**src/rtl/if_id_pipe_buf.sv**
```systemverilog
// if_id_pipe_buf: IF/ID pipeline buffer between fetch and decode.
//
// This is a DEPTH-entry in-order queue. Each entry carries the next PC, the
// instruction word and the I-cache hit flag. The buffer provides a valid/ready
// handshake on both sides, a synchronous flush, an optional miss-drop mode and
// a saturating stall counter.
//
// Ports:
//   clk, rst_n        clock, asynchronous active-low reset
//   in_valid/in_ready fetch-side handshake
//   in_pc/in_instr/in_hit  entry pushed by fetch
//   flush             synchronous flush (branch redirect); beats push and pop
//   out_valid/out_ready    decode-side handshake
//   out_pc/out_instr/out_hit  head entry (last stored contents when empty)
//   count             occupied entries
//   stall_cnt         saturating count of decode back-pressure cycles
module if_id_pipe_buf #(
    parameter int unsigned PC_W      = 32,
    parameter int unsigned INSTR_W   = 32,
    parameter int unsigned DEPTH     = 2,
    parameter int unsigned DROP_MISS = 0,
    parameter int unsigned CNT_W     = 16
) (
    input  logic                     clk,
    input  logic                     rst_n,
    input  logic                     in_valid,
    output logic                     in_ready,
    input  logic [PC_W-1:0]          in_pc,
    input  logic [INSTR_W-1:0]       in_instr,
    input  logic                     in_hit,
    input  logic                     flush,
    output logic                     out_valid,
    input  logic                     out_ready,
    output logic [PC_W-1:0]          out_pc,
    output logic [INSTR_W-1:0]       out_instr,
    output logic                     out_hit,
    output logic [$clog2(DEPTH):0]   count,
    output logic [CNT_W-1:0]         stall_cnt
);

    localparam int unsigned PtrW     = $clog2(DEPTH);
    localparam logic [PtrW:0] Full   = (PtrW + 1)'(DEPTH);
    localparam logic [CNT_W-1:0] StallMax = '1;
    localparam bit DropEn            = (DROP_MISS != 0);

    logic [PtrW-1:0]    wr_ptr_q, wr_ptr_d;
    logic [PtrW-1:0]    rd_ptr_q, rd_ptr_d;
    logic [PtrW:0]      count_q, count_d;
    logic [CNT_W-1:0]   stall_q, stall_d;

    logic [PC_W-1:0]    pc_mem_q    [DEPTH];
    logic [INSTR_W-1:0] instr_mem_q [DEPTH];
    logic               hit_mem_q   [DEPTH];

    logic accept;
    logic pop;
    logic drop;

    // Handshake: in_ready comes from registered occupancy only, so a pop on a
    // full buffer never opens the input in the same cycle.
    always_comb begin
        in_ready  = (count_q != Full);
        out_valid = (count_q != '0);
        drop      = DropEn && !in_hit;
        // A dropped miss still completes the handshake, it just is not stored.
        accept    = in_valid && in_ready && !flush && !drop;
        pop       = out_valid && out_ready && !flush;
    end

    always_comb begin
        wr_ptr_d = wr_ptr_q;
        rd_ptr_d = rd_ptr_q;
        count_d  = count_q;
        stall_d  = stall_q;

        if (flush) begin
            wr_ptr_d = '0;
            rd_ptr_d = '0;
            count_d  = '0;
        end else begin
            // DEPTH is a power of two, so pointer wrap is natural overflow.
            if (accept) begin
                wr_ptr_d = wr_ptr_q + 1'b1;
            end
            if (pop) begin
                rd_ptr_d = rd_ptr_q + 1'b1;
            end
            unique case ({accept, pop})
                2'b10:   count_d = count_q + 1'b1;
                2'b01:   count_d = count_q - 1'b1;
                default: count_d = count_q;
            endcase
        end

        if (out_valid && !out_ready && !flush && (stall_q != StallMax)) begin
            stall_d = stall_q + 1'b1;
        end
    end

    always_ff @(posedge clk or negedge rst_n) begin
        if (!rst_n) begin
            wr_ptr_q <= '0;
            rd_ptr_q <= '0;
            count_q  <= '0;
            stall_q  <= '0;
        end else begin
            wr_ptr_q <= wr_ptr_d;
            rd_ptr_q <= rd_ptr_d;
            count_q  <= count_d;
            stall_q  <= stall_d;
        end
    end

    // Storage is reset so the head outputs read as zero out of reset.
    // Flush leaves it untouched.
    always_ff @(posedge clk or negedge rst_n) begin
        if (!rst_n) begin
            for (int i = 0; i < int'(DEPTH); i++) begin
                pc_mem_q[i]    <= '0;
                instr_mem_q[i] <= '0;
                hit_mem_q[i]   <= 1'b0;
            end
        end else if (accept) begin
            pc_mem_q[wr_ptr_q]    <= in_pc;
            instr_mem_q[wr_ptr_q] <= in_instr;
            hit_mem_q[wr_ptr_q]   <= in_hit;
        end
    end

    always_comb begin
        out_pc    = pc_mem_q[rd_ptr_q];
        out_instr = instr_mem_q[rd_ptr_q];
        out_hit   = hit_mem_q[rd_ptr_q];
        count     = count_q;
        stall_cnt = stall_q;
    end

endmodule

```
**config.mk**
```make
export PLATFORM = ihp-sg13g2
export DESIGN_NAME = if_id_pipe_buf
export DESIGN_NICKNAME = d
export VERILOG_FILES = /design/src/rtl/if_id_pipe_buf.sv
export SDC_FILE = /design/constraint.sdc
export NUM_CORES = 1
export LEC_CHECK = 0
export ABC_AREA = 1
export ABC_CLOCK_PERIOD_IN_PS = 3550
export BUFFER_PORTS_ARGS = -buffer_cell sg13g2_buf_2
export CAP_MARGIN = 25
export CORE_ASPECT_RATIO = 2
export CORE_MARGIN = 20
export CORE_UTILIZATION = 35
export DETAILED_ROUTE_END_ITERATION = 7
export SYNTH_ARGS = -nofsm -noshare
export SYNTH_HDL_FRONTEND = slang
export SYNTH_SLANG_ARGS = --single-unit
```
**constraint.sdc**
```tcl
create_clock -name clk -period 3.55 [get_ports clk]
set_input_delay 0.1775 -clock clk [delete_from_list [all_inputs] [get_ports clk]]
set_output_delay 0.1775 -clock clk [all_outputs]
set_load 0.02 [all_outputs]
```
==> impl_metrics.toml <==
[setup_path]
worstPathCellList = "nand2_2 > nor3_2 > nand4_1 > nor3_2 > nand4_1 > nor3_2 > nand3_1 > nand2_2 > buf_1 > nand2_2 > nand2_2"
cp.arrival_ns = 2.75
worst_path_most_repeated_cell = "sg13g2_nand2_2"
worst_r2r_path_depth = 11
crit_buf_inv = 1
required_ns = 3.80
crit_path_max_fanout = 8
cp_top_family = "simple AND/OR/NAND/NOR gates"
critPathSlowestCell = "sg13g2_nand3_1"
timing.critical_path.to_type = "flip-flop"
start_kind = "flip-flop"
worstReg2RegStart = "stall_cnt[0]$_DFFE_PN0P_"
critical_path_class = "flip-flop to flip-flop"
r2r-end = "stall_cnt[7]$_DFFE_PN0P_"
timing.critical_path.slowest_cell_delay_ns = 0.34
regToRegSetupSlack_ns = 1.04

[sta]
setup_slack_ns = 1.044
final_hold_viol_count = 0
timing.final.setup_violations = 0
worst_pin_slew_ns = 0.3342
timing_max_transition_violations_final = 0
timing.final.crit_period_ns = 2.506
finClkSkew_ns = 0.008451
rsz0062_at_grt = "false"
worst_slew_margin_rel_pct = 86.67
drv_fanout = 1
period_share_pct = 70.58
finalSetupTns_ns = 0
maxClockFrequency_mhz = 399.1

[flow_run]
timing.max_cap.violations = 0

[synthesis]
netlist_area_mm2 = 0.01241
ys_ff_latch = 150
synthesis.yosys.warnings = 1
synth_top_area_share_pct = 59.19
synth_cells = 698
synth_top_flop_cell = "sg13g2_dfrbpq_1"
synth_largest_area_cell = "sg13g2_dfrbpq_1"
syn-num-nets = 768
synth.distinct_cells = 20
yosys.cell_count.top_type = "sg13g2_dfrbpq_1"
syn_avg_cell_area_um2 = 17.79
dominant_cells_by_area_after_synthesis = "sg13g2_dfrbpq_1 59%, sg13g2_o21ai_1 9.9%, sg13g2_mux2_1 9.5%"
yosys-top-cells-count = "150 x sg13g2_dfrbpq_1, 145 x sg13g2_nand2_1, 135 x sg13g2_o21ai_1"
synth-seq-area-share_pct = 59.19

[clock_network]
post_cts_resize_count = 0
worst_skew_pair.late_latency_ns = 0.37
clock_tree.root_cell = "sg13g2_buf_8"
cts-htree-levels = 5
clk_transition_reported_paths_ns = 0.03
clock_sink_count = 150
tritoncts = "built"
post-cts-setup-buffers = 0
cts-buffers-inserted = 49
clockBufferDepth = 3

[place]
place.gp.congestion = 0.5384
port_buffers = 154
dp_worst_setup_slack_ns = 1.028
detailedPlacementHpwl_um = 19310

[final_layout]
design.final.nets = 1069
drive_gt1_share_pct = 22.74
antenna_cells = 0
multi_input_area_mm2 = 0.004277
signed_area_change_from_the_synthesized_netlist_to_the_final_layout_pct = 33.19
nFillCells = 2041
area_taken_by_flip_flops_and_latches_mm2 = 0.007348

[floorplanning]
die-height_um = 306.3
start_util_pct = 35.80
fp.dieArea_mm2 = 0.05305
core_region_area_mm2 = 0.03468
die_w_um = 173.2
well_tap_count = 0
core.rowCount = 69
ioPinCount = 155

[route]
first_pass_iteration_count_of_the_detailed_router = 4
drt_total_wl_um = 25390
dr_total_vias = 5595
vias_per_cell = 5.556
detail_route.wl_per_cell_um = 25.21
drt_iter0_drc = 204
ant_nets = 0
remaining_drc_errors = 0

[min_path]
hold_ep = "instr_mem_q[55]$_DFFE_PN0P_"
holdCritStartpoint = "in_instr[23]"
timing.hold.worst_path_depth = 3
holdCritPathClass = "primary input to flip-flop"

[global_route]
global_route_wire_length_before_repair_um = 39930
antenna_found_initial = 0
grt.overflow.total = 0
first_global_vias = 6075
grt.total_usage_pct = 6.584
grt_max_degree = 17

[power_and_ir_drop]
leakagePower_nw = 1250
vdd.ir_drop.worst_mv = 2.980
power_density_normalized_to_cell_area_mw_per_mm2 = 421.4

[status]
failed_checks = "max-fanout violations"
run_status = "complete, but fails checks"
==> cell usage in the layout, fill, tap and decap left out, drive strengths merged <==
master and n:
a21oi 5, or2 1, buf 287, inv 92, and2 2, nor2 8
xnor2 4, dlygate4sd3 55, nand3 17, nor3 6, nand4 2, nor2b 5
o21ai 135, mux2 65, nand2 167, xor2 6, dfrbpq 150
==> metrics by stage <==
stage	instances	utilization [%]	hold slack (ns)	power [mW]	area [µm²]
floorplan	698	-	0.2676	4.406	12410
global placement	893	40.60	0.2768	5.003	14080
detailed placement	893	40.60	0.2806	5.036	14080
CTS	1004	47.54	0.0001141	7.035	16490
global route	1007	47.68	0.002557	7.303	16530
finish	1007	47.68	0.01189	6.967	16530
==> where the power goes <==
group	total, mW	internal, mW	switching, mW
sequential	3.46	3.24	0.224
combinational	1.57	0.720	0.846
clock	1.94	1.34	0.594
total	6.97	5.30	1.66
==> worst min-delay path, cell delays in order <==
cell and delay (ns):
sg13g2_buf_2 0.06, sg13g2_inv_1 0.04, sg13g2_o21ai_1 0.06
==> registers in the layout (all words and copies together) (netlist names) <==
| signal | count |
|---|---|
| stall_cnt | 16 |
| pc_mem_q | 64 |
| count | 2 |
| rd_ptr_q | 1 |
| wr_ptr_q | 1 |
| instr_mem_q | 64 |
| hit_mem_q | 2 |
==> timing repair <==
action / CTS / global route
setup endpoints to repair: 0 / 0
hold buffers: 52 / 3
endpoints found under the hold margin: 93 / 4
==> layer usage <==
layer | vias up | GRT usage (%) | routed length (µm) | part of all wire, %
Metal3 | 45 | 9.804 | 10690 | 42
Metal4 | 0 | 0 | 363 | 1.4
Metal1 | 2979 | - | - | -
Metal2 | 2571 | 17.47 | 14330 | 56
Metal5 | - | 0 | 0 | 0
==> how the worst max path moves through the flow <==
stage                             startpoint                         to  cells after the start
floorplan           stall_cnt[0]$_DFFE_PN0P_  stall_cnt[10]$_DFFE_PN0P_                     12
global placement    stall_cnt[0]$_DFFE_PN0P_   stall_cnt[8]$_DFFE_PN0P_                     11
detailed placement  stall_cnt[0]$_DFFE_PN0P_   stall_cnt[9]$_DFFE_PN0P_                     11
CTS                 stall_cnt[0]$_DFFE_PN0P_   stall_cnt[9]$_DFFE_PN0P_                     11
global route        stall_cnt[0]$_DFFE_PN0P_   stall_cnt[9]$_DFFE_PN0P_                     11
finish              stall_cnt[0]$_DFFE_PN0P_   stall_cnt[7]$_DFFE_PN0P_                     11
==> layout make-up <==
type	instances	area share (%)
inverter	82	2.699
clock inverter	10	0.3292
clock buffer	49	9.097
sequential	150	44.44
multi-input combinational	423	25.86
timing repair buffer	293	17.57
==> logic make-up (layout without fill, tap and decap cells) <==
group / count (synthesis) / count (layout) / synth area share, %
simple gates: 208 / 208 / 13.55
flops: 150 / 150 / 59.19
compound gates: 140 / 140 / 10.23
buf+inv: 125 / 434 / 6.358
mux: 65 / 65 / 9.500
xor+xnor: 10 / 10 / 1.169
Power figures use the tool's default switching activity.
